--- config.mk ---
export PLATFORM = asap7
export DESIGN_NAME = pipe_hazard_ctrl_flat
export DESIGN_NICKNAME = d
export VERILOG_FILES = /design/src/rtl/pipe_hazard_ctrl_if.sv /design/src/rtl/pipe_hazard_ctrl.sv /design/src/flat_wrapper.sv
export SDC_FILE = /design/constraint.sdc
export NUM_CORES = 1
export LEC_CHECK = 0
export BUFFER_PORTS_ARGS = -buffer_cell BUFx2_ASAP7_75t_R
export CORE_UTILIZATION = 35
export CORNER = TC
export DETAILED_ROUTE_END_ITERATION = 10
export GPL_ROUTABILITY_DRIVEN = 0
export HOLD_SLACK_MARGIN = 2.0
export PLACE_DENSITY_LB_ADDON = 0.12
export SYNTH_ARGS = -nofsm -noshare
export SYNTH_HDL_FRONTEND = slang
export SYNTH_SLANG_ARGS = --single-unit
--- constraint.sdc ---
# times in ps, capacitances in fF
create_clock -name clk -period 570 [get_ports clk]
set_clock_uncertainty 20 [all_clocks]
set_input_delay 57 -clock clk [delete_from_list [all_inputs] [get_ports clk]]
set_output_delay 57 -clock clk [all_outputs]
set_load 5 [all_outputs]
--- src/rtl/pipe_hazard_ctrl_if.sv ---
// Bundle between the pipeline datapath and the hazard sequencer: hazard
// sources flow in, pipeline-register enables/flushes and perf counters flow out.
interface pipe_hazard_ctrl_if #(
    parameter int CNT_W = 16
);
    logic [4:0]       id_rs1;
    logic [4:0]       id_rs2;
    logic             id_uses_rs1;
    logic             id_uses_rs2;
    logic [4:0]       ex_rd;
    logic             ex_mem_to_reg;
    logic             ex_branch_taken;
    logic             mem_req;
    logic             dmem_ready;

    logic             pc_en;
    logic             ifid_en;
    logic             ifid_flush;
    logic             idex_en;
    logic             idex_flush;
    logic             exmem_en;
    logic             memwb_flush;
    logic             mem_err;
    logic [CNT_W-1:0] stall_cycles;
    logic [CNT_W-1:0] flush_events;

    // Datapath side: supplies hazard information, consumes the controls.
    modport master (
        output id_rs1, id_rs2, id_uses_rs1, id_uses_rs2, ex_rd, ex_mem_to_reg,
               ex_branch_taken, mem_req, dmem_ready,
        input  pc_en, ifid_en, ifid_flush, idex_en, idex_flush, exmem_en,
               memwb_flush, mem_err, stall_cycles, flush_events
    );

    // Sequencer side.
    modport slave (
        input  id_rs1, id_rs2, id_uses_rs1, id_uses_rs2, ex_rd, ex_mem_to_reg,
               ex_branch_taken, mem_req, dmem_ready,
        output pc_en, ifid_en, ifid_flush, idex_en, idex_flush, exmem_en,
               memwb_flush, mem_err, stall_cycles, flush_events
    );
endinterface

--- src/rtl/pipe_hazard_ctrl.sv ---
// Stall/flush sequencer for the 5-stage pipeline: load-use bubble, branch
// redirect flush, data-memory freeze with timeout, and saturating perf counters.
module pipe_hazard_ctrl #(
    parameter int MEM_TIMEOUT = 64,
    parameter int CNT_W       = 16
) (
    input logic             clk,
    input logic             reset_n,
    pipe_hazard_ctrl_if.slave hz
);

    localparam int                WAIT_W    = (MEM_TIMEOUT > 2) ? $clog2(MEM_TIMEOUT) : 1;
    localparam logic [WAIT_W-1:0] WAIT_LAST = WAIT_W'(MEM_TIMEOUT - 1);
    localparam logic [CNT_W-1:0]  CNT_MAX   = '1;

    typedef enum logic [1:0] {
        RUN      = 2'd0,
        MEM_WAIT = 2'd1,
        ERR      = 2'd2
    } state_e;

    state_e            state_q, state_d;
    logic [WAIT_W-1:0] wait_cnt_q, wait_cnt_d;
    logic [CNT_W-1:0]  stall_cnt_q, stall_cnt_d;
    logic [CNT_W-1:0]  flush_cnt_q, flush_cnt_d;

    logic load_use;
    logic freeze;
    logic run_rules;
    logic pc_en, ifid_en, ifid_flush, idex_en, idex_flush, exmem_en, memwb_flush;

    assign load_use = hz.ex_mem_to_reg && (hz.ex_rd != 5'd0) &&
                      ((hz.id_uses_rs1 && (hz.id_rs1 == hz.ex_rd)) ||
                       (hz.id_uses_rs2 && (hz.id_rs2 == hz.ex_rd)));

    // NOTE: every signal assigned in this block gets a default first, so no
    // path through the case/if tree can leave one unassigned and infer a latch.
    always_comb begin
        state_d     = state_q;
        wait_cnt_d  = wait_cnt_q;
        freeze      = 1'b0;
        run_rules   = 1'b0;
        pc_en       = 1'b1;
        ifid_en     = 1'b1;
        ifid_flush  = 1'b0;
        idex_en     = 1'b1;
        idex_flush  = 1'b0;
        exmem_en    = 1'b1;
        memwb_flush = 1'b0;

        case (state_q)
            RUN: begin
                if (hz.mem_req && !hz.dmem_ready) begin
                    freeze     = 1'b1;
                    state_d    = MEM_WAIT;
                    wait_cnt_d = '0;
                end else begin
                    run_rules = 1'b1;
                end
            end
            MEM_WAIT: begin
                if (!hz.dmem_ready) begin
                    freeze     = 1'b1;
                    wait_cnt_d = wait_cnt_q + 1'b1;
                    if (wait_cnt_q == WAIT_LAST) state_d = ERR;
                end else begin
                    // Release cycle: instructions held in EX/ID are judged as usual.
                    run_rules = 1'b1;
                    state_d   = RUN;
                end
            end
            ERR:     freeze  = 1'b1;
            default: state_d = RUN;
        endcase

        if (freeze) begin
            pc_en       = 1'b0;
            ifid_en     = 1'b0;
            idex_en     = 1'b0;
            exmem_en    = 1'b0;
            memwb_flush = 1'b1;
        end else if (run_rules && hz.ex_branch_taken) begin
            ifid_flush = 1'b1;
            idex_flush = 1'b1;
        end else if (run_rules && load_use) begin
            pc_en      = 1'b0;
            ifid_en    = 1'b0;
            idex_flush = 1'b1;
        end

        // Hold every pipeline register in bubble while reset is asserted.
        if (!reset_n) begin
            pc_en       = 1'b0;
            ifid_en     = 1'b0;
            idex_en     = 1'b0;
            exmem_en    = 1'b0;
            ifid_flush  = 1'b1;
            idex_flush  = 1'b1;
            memwb_flush = 1'b1;
        end
    end

    always_comb begin
        stall_cnt_d = stall_cnt_q;
        flush_cnt_d = flush_cnt_q;
        if (!pc_en && (stall_cnt_q != CNT_MAX)) stall_cnt_d = stall_cnt_q + 1'b1;
        if (ifid_flush && (flush_cnt_q != CNT_MAX)) flush_cnt_d = flush_cnt_q + 1'b1;
    end

    // NOTE: sequential state uses non-blocking assignments so every flop
    // samples the pre-edge values regardless of statement order.
    always_ff @(posedge clk or negedge reset_n) begin
        if (!reset_n) begin
            state_q     <= RUN;
            wait_cnt_q  <= '0;
            stall_cnt_q <= '0;
            flush_cnt_q <= '0;
        end else begin
            state_q     <= state_d;
            wait_cnt_q  <= wait_cnt_d;
            stall_cnt_q <= stall_cnt_d;
            flush_cnt_q <= flush_cnt_d;
        end
    end

    assign hz.pc_en        = pc_en;
    assign hz.ifid_en      = ifid_en;
    assign hz.ifid_flush   = ifid_flush;
    assign hz.idex_en      = idex_en;
    assign hz.idex_flush   = idex_flush;
    assign hz.exmem_en     = exmem_en;
    assign hz.memwb_flush  = memwb_flush;
    assign hz.mem_err      = (state_q == ERR);
    assign hz.stall_cycles = stall_cnt_q;
    assign hz.flush_events = flush_cnt_q;

endmodule
--- src/flat_wrapper.sv ---
// flat-port wrapper written by rule: the top's interface ports become plain ports
module pipe_hazard_ctrl_flat 
#(
    parameter int MEM_TIMEOUT = 64,
    parameter int CNT_W       = 16
)
  (clk, reset_n, hz_id_rs1, hz_id_rs2, hz_id_uses_rs1, hz_id_uses_rs2, hz_ex_rd, hz_ex_mem_to_reg, hz_ex_branch_taken, hz_mem_req, hz_dmem_ready, hz_pc_en, hz_ifid_en, hz_ifid_flush, hz_idex_en, hz_idex_flush, hz_exmem_en, hz_memwb_flush, hz_mem_err, hz_stall_cycles, hz_flush_events);
  pipe_hazard_ctrl_if #(.CNT_W(CNT_W)) hz_i ();
  input logic clk;
  input logic reset_n;
  input wire logic [$bits(hz_i.id_rs1)-1:0] hz_id_rs1;
  input wire logic [$bits(hz_i.id_rs2)-1:0] hz_id_rs2;
  input wire logic [$bits(hz_i.id_uses_rs1)-1:0] hz_id_uses_rs1;
  input wire logic [$bits(hz_i.id_uses_rs2)-1:0] hz_id_uses_rs2;
  input wire logic [$bits(hz_i.ex_rd)-1:0] hz_ex_rd;
  input wire logic [$bits(hz_i.ex_mem_to_reg)-1:0] hz_ex_mem_to_reg;
  input wire logic [$bits(hz_i.ex_branch_taken)-1:0] hz_ex_branch_taken;
  input wire logic [$bits(hz_i.mem_req)-1:0] hz_mem_req;
  input wire logic [$bits(hz_i.dmem_ready)-1:0] hz_dmem_ready;
  output wire logic [$bits(hz_i.pc_en)-1:0] hz_pc_en;
  output wire logic [$bits(hz_i.ifid_en)-1:0] hz_ifid_en;
  output wire logic [$bits(hz_i.ifid_flush)-1:0] hz_ifid_flush;
  output wire logic [$bits(hz_i.idex_en)-1:0] hz_idex_en;
  output wire logic [$bits(hz_i.idex_flush)-1:0] hz_idex_flush;
  output wire logic [$bits(hz_i.exmem_en)-1:0] hz_exmem_en;
  output wire logic [$bits(hz_i.memwb_flush)-1:0] hz_memwb_flush;
  output wire logic [$bits(hz_i.mem_err)-1:0] hz_mem_err;
  output wire logic [$bits(hz_i.stall_cycles)-1:0] hz_stall_cycles;
  output wire logic [$bits(hz_i.flush_events)-1:0] hz_flush_events;
  assign hz_i.id_rs1 = hz_id_rs1;
  assign hz_i.id_rs2 = hz_id_rs2;
  assign hz_i.id_uses_rs1 = hz_id_uses_rs1;
  assign hz_i.id_uses_rs2 = hz_id_uses_rs2;
  assign hz_i.ex_rd = hz_ex_rd;
  assign hz_i.ex_mem_to_reg = hz_ex_mem_to_reg;
  assign hz_i.ex_branch_taken = hz_ex_branch_taken;
  assign hz_i.mem_req = hz_mem_req;
  assign hz_i.dmem_ready = hz_dmem_ready;
  assign hz_pc_en = hz_i.pc_en;
  assign hz_ifid_en = hz_i.ifid_en;
  assign hz_ifid_flush = hz_i.ifid_flush;
  assign hz_idex_en = hz_i.idex_en;
  assign hz_idex_flush = hz_i.idex_flush;
  assign hz_exmem_en = hz_i.exmem_en;
  assign hz_memwb_flush = hz_i.memwb_flush;
  assign hz_mem_err = hz_i.mem_err;
  assign hz_stall_cycles = hz_i.stall_cycles;
  assign hz_flush_events = hz_i.flush_events;
  pipe_hazard_ctrl #(.MEM_TIMEOUT(MEM_TIMEOUT), .CNT_W(CNT_W)) u_core (.clk(clk), .reset_n(reset_n), .hz(hz_i));
endmodule
Word-level counts from Yosys, hierarchy flattened
Cells that the tools add are included.
{ "totals": {"inputBits": 23, "ff_bits": 40} }
{ "op_classes": {"reduce_logical": 17, "addsub": 3, "n_eq_ne": 10, "n_bitwise": 1, "muxes": 28} }
{ "op_table": {"columns": ["operator", "count"], "rows": [
  ["$add 16x1->16 const B", 2],
  ["$ne 16x16->1 const B", 2],
  ["$mux 1", 19],
  ["$mux 6", 2],
  ["$pmux 6 s2", 1],
  ["$eq 5x5->1", 2],
  ["$logic_and 1x1->1", 9],
  ["$add 6x1->6 const B", 1],
  ["$eq 6x6->1 const B", 1],
  ["$mux 2", 3],
  ["$pmux 2 s3", 1],
  ["$reduce_and 3->1", 2],
  ["$reduce_bool 5->1", 1],
  ["$ne 3x2->1 const B", 1],
  ["$pmux 1 s3", 1],
  ["$eq 2x1->1 const B", 1],
  ["$eq 2x2->1 const B", 1],
  ["$logic_not 1->1", 2],
  ["$logic_not 2->1", 1],
  ["$ne 2x1->1 const B", 1],
  ["$ne 2x2->1 const B", 1],
  ["$pmux 1 s2", 1],
  ["$reduce_bool 2->1", 1],
  ["$logic_or 1x1->1", 1],
  ["$not 1->1", 1]
]} }

Logic depth before layout (Yosys ltp)
Gate-level depths: netlist of the first run.
{ "logic_depth": {"word_depth": 11, "mapped_depth": 9} }

Least setup slack after synthesis of the first run
No wires, ideal clock.
{ "synth_timing": {"path_kind": "register to output", "start": "register u_core.state_q[1]", "end": "output hz_pc_en", "setup_slack_ps": 184.6, "arrival_time_ps": 308.4, "n_path_buf": 2, "required_ps": 493.0, "path_stages_with_launch": 8, "path_cell_list": "DFFASRHQNx1 INVx1 AND2x2 OR4x1 BUFx2 AO21x1 NAND2x1 BUFx2"} }
{ "synth_between": {"word_cells_on_any_way": 11} }
{ "synth_rtl": {"columns": ["element", "line_no", "rtl"], "rows": [
  ["start, declared", "pipe_hazard_ctrl.sv:22", "state_e state_q, state_d;"],
  ["start signal, assigned", "pipe_hazard_ctrl.sv:119", "state_q <= state_d;"],
  ["$eq 2x2->1", null, null],
  ["via hz_mem_err", "flat_wrapper.sv:27", "output wire logic [$bits(hz_i.mem_err)-1:0] hz_mem_err;"],
  ["$pmux 1 s3", "pipe_hazard_ctrl.sv:51", "case (state_q)"],
  ["$mux 1", "pipe_hazard_ctrl.sv:76", "if (freeze) begin"],
  ["$mux 1", "pipe_hazard_ctrl.sv:92", "if (!reset_n) begin"],
  ["end, declared", "flat_wrapper.sv:20", "output wire logic [$bits(hz_i.pc_en)-1:0] hz_pc_en;"]
]} }
The timed path passes the listed nets, and every way through them passes these cells.

Worst setup path in the final report of the first run
{ "layout_timing": {"start": "register u_core.state_q[1]", "end": "output hz_pc_en"} }
{ "layout_between": {"elab_chain_len": 7, "word_cells_on_any_way": 11} }
{ "layout_rtl": {"columns": ["element", "line_no", "rtl"], "rows": [
  ["$eq 2x1->1 / $logic_not 2->1 (equally long branches)", "pipe_hazard_ctrl.sv:51", null],
  ["$pmux 1 s2", "pipe_hazard_ctrl.sv:51", null],
  ["$logic_and 1x1->1", "pipe_hazard_ctrl.sv:85", "end else if (run_rules && load_use) begin"],
  ["$mux 1", "pipe_hazard_ctrl.sv:85", null],
  ["$mux 1", "pipe_hazard_ctrl.sv:82", "end else if (run_rules && hz.ex_branch_taken) begin"],
  ["$mux 1 *", "pipe_hazard_ctrl.sv:76", null],
  ["$mux 1 *", "pipe_hazard_ctrl.sv:92", null]
]} }
Every way passes the cells marked *; elsewhere a longest branch is shown, timed or not.

==> out/metrics.csv, run 1 <==
metric,value,unit
outcome,finished clean,
power_frac_clock,16.6,%
path_max_fanout,7,
m4_length,40,µm
numCtsBuffers,5,
ant_nets,0,
first_iter_violations,44,
h-tree-depth,2,
p_seq_share,42.6,%
viasPerCell,5.45,
crit_type,reg2out,
final_layout_size_suffix_gt1_share,36.9,%
netSwitchingFraction,40.1,%
fp.dieW,11.6,µm
end_kind,primary output,
rrSetupSlack,191,ps
route.vias.total,2169,
instances_no_fill,398,
startpoint_type,register,
relSlewSlack,66.7,%
hpwl,471,µm
crit_required,493,ps
grt_setup_unrepaired,no,
grt_pass1_vias,2183,
wl,580,µm
timing.rr.end,u_core.hz.flush_events[3],
dr.pass1.iters,2,
grt_max_degree,24,
fin_area,41.2,µm²
slowest_stage,DFFASRHQNx1,
worstMarginPinSlew,106,ps
insertion_delay,53,ps
yosys_warnings,1,
combPwrFrac,40.8,%
maxCapViolations,0,
p_sw,105,µW
start_util,35.8,%
clk_path_buf_depth,2,
setup_tns,0,ps
final_nets,351,
remaining_drc_errors,0,
synth_seq_area_share,46.6,%
p_int,157,µW
slew_violations,0,
dieArea,135,µm²
grt_pass1_wl,963,µm
worstHoldPathType,in2async,
core,90.8,µm²
clkSinkCount,40,
synth_top_area_cell,DFFASRHQNx1,
wl_m2,232,µm
area_growth,26.9,%
routed-wl-m3,260,µm
cts_setup_buffers,0,
synth-seq-cells,40,
arrival,325,ps
n_antenna_cell,0,
period_share,70.5,%
io_pins,63,
synth_top_area_share,46.6,%
clk_pin_slew,35,ps
yosysUniqueCellTypes,29,
die_h,11.6,µm
cts_tree,done,
rr_worst_depth,7,
r2r-start,u_core.hz.flush_events[1],
path_cells,INVx1 -> AND2x2 -> OR4x1 -> AO21x1 -> NAND2x1 -> BUFx2,
irDropWorstVdd,2.05,mV
track_usage,5.42,%
avgSynthCellArea,0.146,µm²
io_buffers,62,
power.leakage,28.6,nW
fin_crit,402,ps
hold_viol_final,0,
synth_area,32.5,µm²
powerDensity,6340,nW/µm²
synthCells,222,
cts_root_buf,BUFx2,
overflow,0,
std_cell_rows,35,
place_area,40.5,µm²
wl_per_cell,1.46,µm
clock.fmax,2490,MHz
setup_violations,0,
slowest_delay,82,ps
synth_area_leaders,"DFFASRHQNx1, XNOR2x2, INVx1, XNOR2x1, OR3x1",
dp_cells,390,
[flip-flops by register name (all words and copies together) (netlist names)]
signal / count
u_core.hz.flush_events: 16
u_core.state_q: 2
u_core.wait_cnt_q: 6
u_core.hz.stall_cycles: 16
[repair_timing]
| item | 4_1_cts | 5_1_grt |
|---|---|---|
| endpoints found under the setup margin | 0 | 0 |
| hold buffers | 1 | 0 |
| resized for setup | 0 | 0 |
| hold endpoints to repair | 21 | 0 |
[critical path, delay by kind of cell, from the launching register on]
family | cells | cell delay [ps]
DFF | 1 | 82
buffers and inverters | 2 | 60
and+or+nand+nor | 3 | 100
AOI/OAI and AO/OA | 1 | 30
[worst max path at each step]
stage / startpoint / end / slack [ps] / depth (start not counted)
floorplan: u_core.state_q[1] / hz_pc_en / 185 / 7
global placement: u_core.hz.stall_cycles[2] / u_core.hz.stall_cycles[13] / 198 / 7
detailed placement: u_core.hz.flush_events[1] / u_core.hz.flush_events[8] / 191 / 7
CTS: u_core.state_q[1] / hz_ifid_en / 163 / 6
global route: u_core.state_q[1] / hz_ifid_en / 151 / 6
finish: u_core.state_q[1] / hz_pc_en / 168 / 6
[cell usage in the layout, fill, tap and decap left out, types with 3 or more instances in the layout]
master / count
TIEHIx1: 40
DFFASRHQNx1: 40
OAI21x1: 7
INVx1: 44
NAND2x1: 5
XNOR2x1: 9
OR2x2: 5
AOI21x1: 4
AND3x1: 13
OR4x2: 3
AND2x2: 13
XNOR2x2: 23
OR4x1: 11
AO21x1: 6
NOR2x1: 5
OR3x1: 15
BUFx2: 69
AND4x1: 4
[metrics by stage]
stage | worst slack (ps) | hold slack [ps] | util (%) | power (mW)
floorplan | 185 | 15.8 | - | 0.192
global placement | 198 | 39.0 | 44.6 | 0.222
detailed placement | 191 | 39.8 | 44.6 | 0.222
CTS | 163 | 6.74 | 45.4 | 0.265
global route | 151 | 4.46 | 45.4 | 0.273
finish | 168 | 5.82 | 45.4 | 0.262
[layout make-up]
class	count	area (µm²)
fillers	525	49.6
tie cells	40	1.75
flip-flops and latches	40	15.2
inverters	45	1.98
multi-input cells	132	15.0
well taps	70	2.04
clock buffers	7	0.642
repair buffers	64	4.68
[synthesized netlist by cell type (all sizes together)]
cell type  count
NAND2          5
AND4           4
AO22           1
XNOR2         32
NAND3          1
AO21           6
AOI21          4
AND2          13
TIEHI          1
INV           45
OR3           16
OR2            6
OR4           14
DFFASRHQN     40
BUF            4
OAI22          1
NOR2           5
OR5            1
OA21           1
XOR2           1
AND3          14
OAI21          7
[metal layers]
metal | GRT usage [%] | vias up | share of wire [%]
M4 | 2.16 | 47 | 6.9
M6 | 0 | 0 | 0
M7 | 0 | - | 0
M3 | 9.83 | 93 | 45
M2 | 12.0 | 1168 | 40
M1 | - | 861 | -
M5 | 2.94 | 0 | 7.8
[power groups by stage]
stage	Clock (mW)	Sequential (mW)	Combinational, mW
4_1_cts	0.0451	0.112	0.108
2_1_floorplan	0	0.112	0.0805
3_3_place_gp	0	0.114	0.107
5_1_grt	0.0474	0.114	0.112
3_5_place_dp	0	0.114	0.108
6_report	0.0435	0.112	0.107
[logic make-up (layout without fill, tap and decap cells)]
group | count (synthesis) | after routing | synth area share, %
AOI/OAI and AO/OA | 20 | 20 | 6.73
xor gates and xnor gates | 33 | 33 | 16.7
buffers and inverters | 49 | 116 | 7.13
DFF | 40 | 40 | 46.6
other | 1 | 40 | 0.135
and+or+nand+nor | 79 | 79 | 22.7
Note: power is estimated with default switching activity, not from simulation.
==> run 2: changes to the inputs <==
Clock period 570 ps to 410 ps, I/O delays scaled along.
==> run 2 against run 1 <==
  * Sequential power increased by 37%
  * Global-route usage rose by 0.058 points
  * Flip-flop and latch count did not move
  * Die area did not move
  * Routed wire length rose by 0.17%
  * Non-clock buffer count increased by 3
  * Total power grew 40%
  * Critical endpoint unchanged
  * Combinational power increased by 43%
  * Clock power grew 39%
  * Critical path type unchanged
==> out/metrics.csv, run 2 (synthesis gave the netlist of run 1 again) <==
metric,value,unit,change
layout_commonest_cell,BUFx2,,
std_cell_rows,35,,unchanged
netSwitchingFraction,40.0,%,-0.044 points
fin_util,45.7,%,+0.27 points
fin_crit,387,ps,
fp.dieW,11.6,µm,unchanged
clock.fmax,2590,MHz,
clk_pin_slew,31,ps,-4 ps
grt_max_degree,41,,+71%
dr.pass1.iters,2,,unchanged
wl_per_cell,1.45,µm,-0.58%
fin_area,41.5,µm²,+0.60%
end_kind,primary output,,
first_iter_violations,51,,+16%
setup_tns,0,ps,unchanged
hpwl,468,µm,-0.70%
h-tree-depth,2,,unchanged
viasPerCell,5.48,,+0.58%
irDropWorstVdd,2.88,mV,+41%
p_seq_share,41.7,%,-0.9 points
path_max_fanout,7,,unchanged
arrival,326,ps,about the same
powerDensity,8850,nW/µm²,+39%
cts_setup_buffers,0,,unchanged
crit_type,reg2out,,
cts_resized,0,,unchanged
m4_length,48,µm,+20%
p_int,220,µW,+40%
numCtsBuffers,5,,unchanged
crit_required,349,ps,-144 ps
dieArea,135,µm²,unchanged
combPwrFrac,41.8,%,+1.0 points
place_area,40.7,µm²,+0.43%
setup_violations,0,,unchanged
power_frac_clock,16.5,%,about the same
holdBufCountCts,2,,+1
slowest_delay,82,ps,about the same
power.leakage,28.9,nW,+0.95%
io_pins,63,,unchanged
pre_cts_slack,36.1,ps,-155 ps
clkSinkCount,40,,unchanged
die_h,11.6,µm,unchanged
relSlewSlack,60.9,%,-5.8 points
final_layout_size_suffix_gt1_share,37.5,%,+0.57 points
wl,581,µm,+0.17%
layout_setup_ws,23.2,ps,-145 ps
slowest_stage,DFFASRHQNx1,,
area_growth,27.6,%,
core,90.8,µm²,unchanged
worstHoldPathType,in2reg,,
final_cell_mix,"BUFx2, INVx1, DFFASRHQNx1, TIEHIx1, XNOR2x2",,
p_sw,147,µW,+40%
hold_viol_final,0,,unchanged
path_cells,INVx1 -> AND2x2 -> OR4x1 -> AO21x1 -> NAND2x1 -> BUFx2,,
start_util,35.8,%,unchanged
clk_path_buf_depth,2,,unchanged
route.vias.total,2198,,+1.3%
outcome,finished clean,,
maxCapViolations,0,,unchanged
grt_pass1_wl,963,µm,unchanged
track_usage,5.48,%,+0.058 points
io_buffers,62,,unchanged
overflow,0,,unchanged
final_nets,354,,+0.85%
remaining_drc_errors,0,,unchanged
fillers,515,,-1.9%
n_antenna_cell,0,,unchanged
grt_setup_unrepaired,no,,
cts_tree,done,,
routed-wl-m3,259,µm,-0.38%
slew_violations,0,,unchanged
period_share,94.3,%,
holdWs,9.14,ps,+3.32 ps
worstMarginPinSlew,125,ps,+18.6 ps
grt_pass1_vias,2137,,-2.1%
ant_nets,0,,unchanged
startpoint_type,register,,
cts_root_buf,BUFx2,,
wl_m2,229,µm,-1.3%
insertion_delay,53,ps,about the same
## run 2: changes by cell type in the layout (fill, tap and decap cells not counted)
| cell | before | now |
|---|---|---|
| BUFx3 | 1 | 3 |
| BUFx2 | 69 | 70 |
## run 2: metal layers
metal  part of all wire [%]  GRT usage (%)  vias up
M3                       45           10.1      113
M6                        0              0        0
M4                      8.3           2.16       47
M2                       39           12.2     1169
M1                        -              -      869
M5                      7.4           2.72        0
M7                        0              0        -
## run 2: metrics by stage
stage,std cells,power (mW)
3_5_place_dp,392,0.311
4_1_cts,401,0.371
6_report,401,0.367
5_1_grt,401,0.381
2_1_floorplan,261,0.267
3_3_place_gp,392,0.310
## run 2: cell type report
class | instances | area (µm²) | area share [%]
repair buffers | 67 | 4.93 | 11.9
multi-input cells | 132 | 15.0 | 36.1
tie cells | 40 | 1.75 | 4.22
flip-flops and latches | 40 | 15.2 | 36.5
inverters | 45 | 1.98 | 4.78
well taps | 70 | 2.04 | 4.92
clock buffers | 7 | 0.642 | 1.55
## run 2: final timing paths
| kind | from | to | slack, ps | cells after the start |
|---|---|---|---|---|
| max in group asynchronous | reset_n | u_core.wait_cnt_q[3] | 314 | 3 |
| worst min-delay path | hz_dmem_ready | u_core.state_q[1] | 9 | 3 |
| worst max register to register | u_core.hz.flush_events[1] | u_core.hz.flush_events[14] | 34 | 7 |
| min in group asynchronous | reset_n | u_core.hz.stall_cycles[14] | 17 | 3 |
| worst max-delay path | u_core.state_q[1] | hz_pc_en | 23 | 6 |
| worst min register to register | u_core.hz.stall_cycles[15] | u_core.hz.stall_cycles[15] | 37 | 1 |
## run 2: power by group through the flow
stage	Combinational (mW)	Sequential (mW)	Clock, mW
floorplan	0.112	0.155	0
global placement	0.154	0.156	0
detailed placement	0.155	0.157	0
CTS	0.155	0.153	0.0625
global route	0.160	0.156	0.0655
finish	0.153	0.153	0.0606
## run 2: worst max-delay path: cells and delay by family, from the launching register on
| kind | cells | cell delay [ps] |
|---|---|---|
| AO/OA/AOI/OAI | 1 | 30 |
| buffers and inverters | 2 | 61 |
| flip-flops | 1 | 82 |
| AND/OR/NAND/NOR | 3 | 101 |
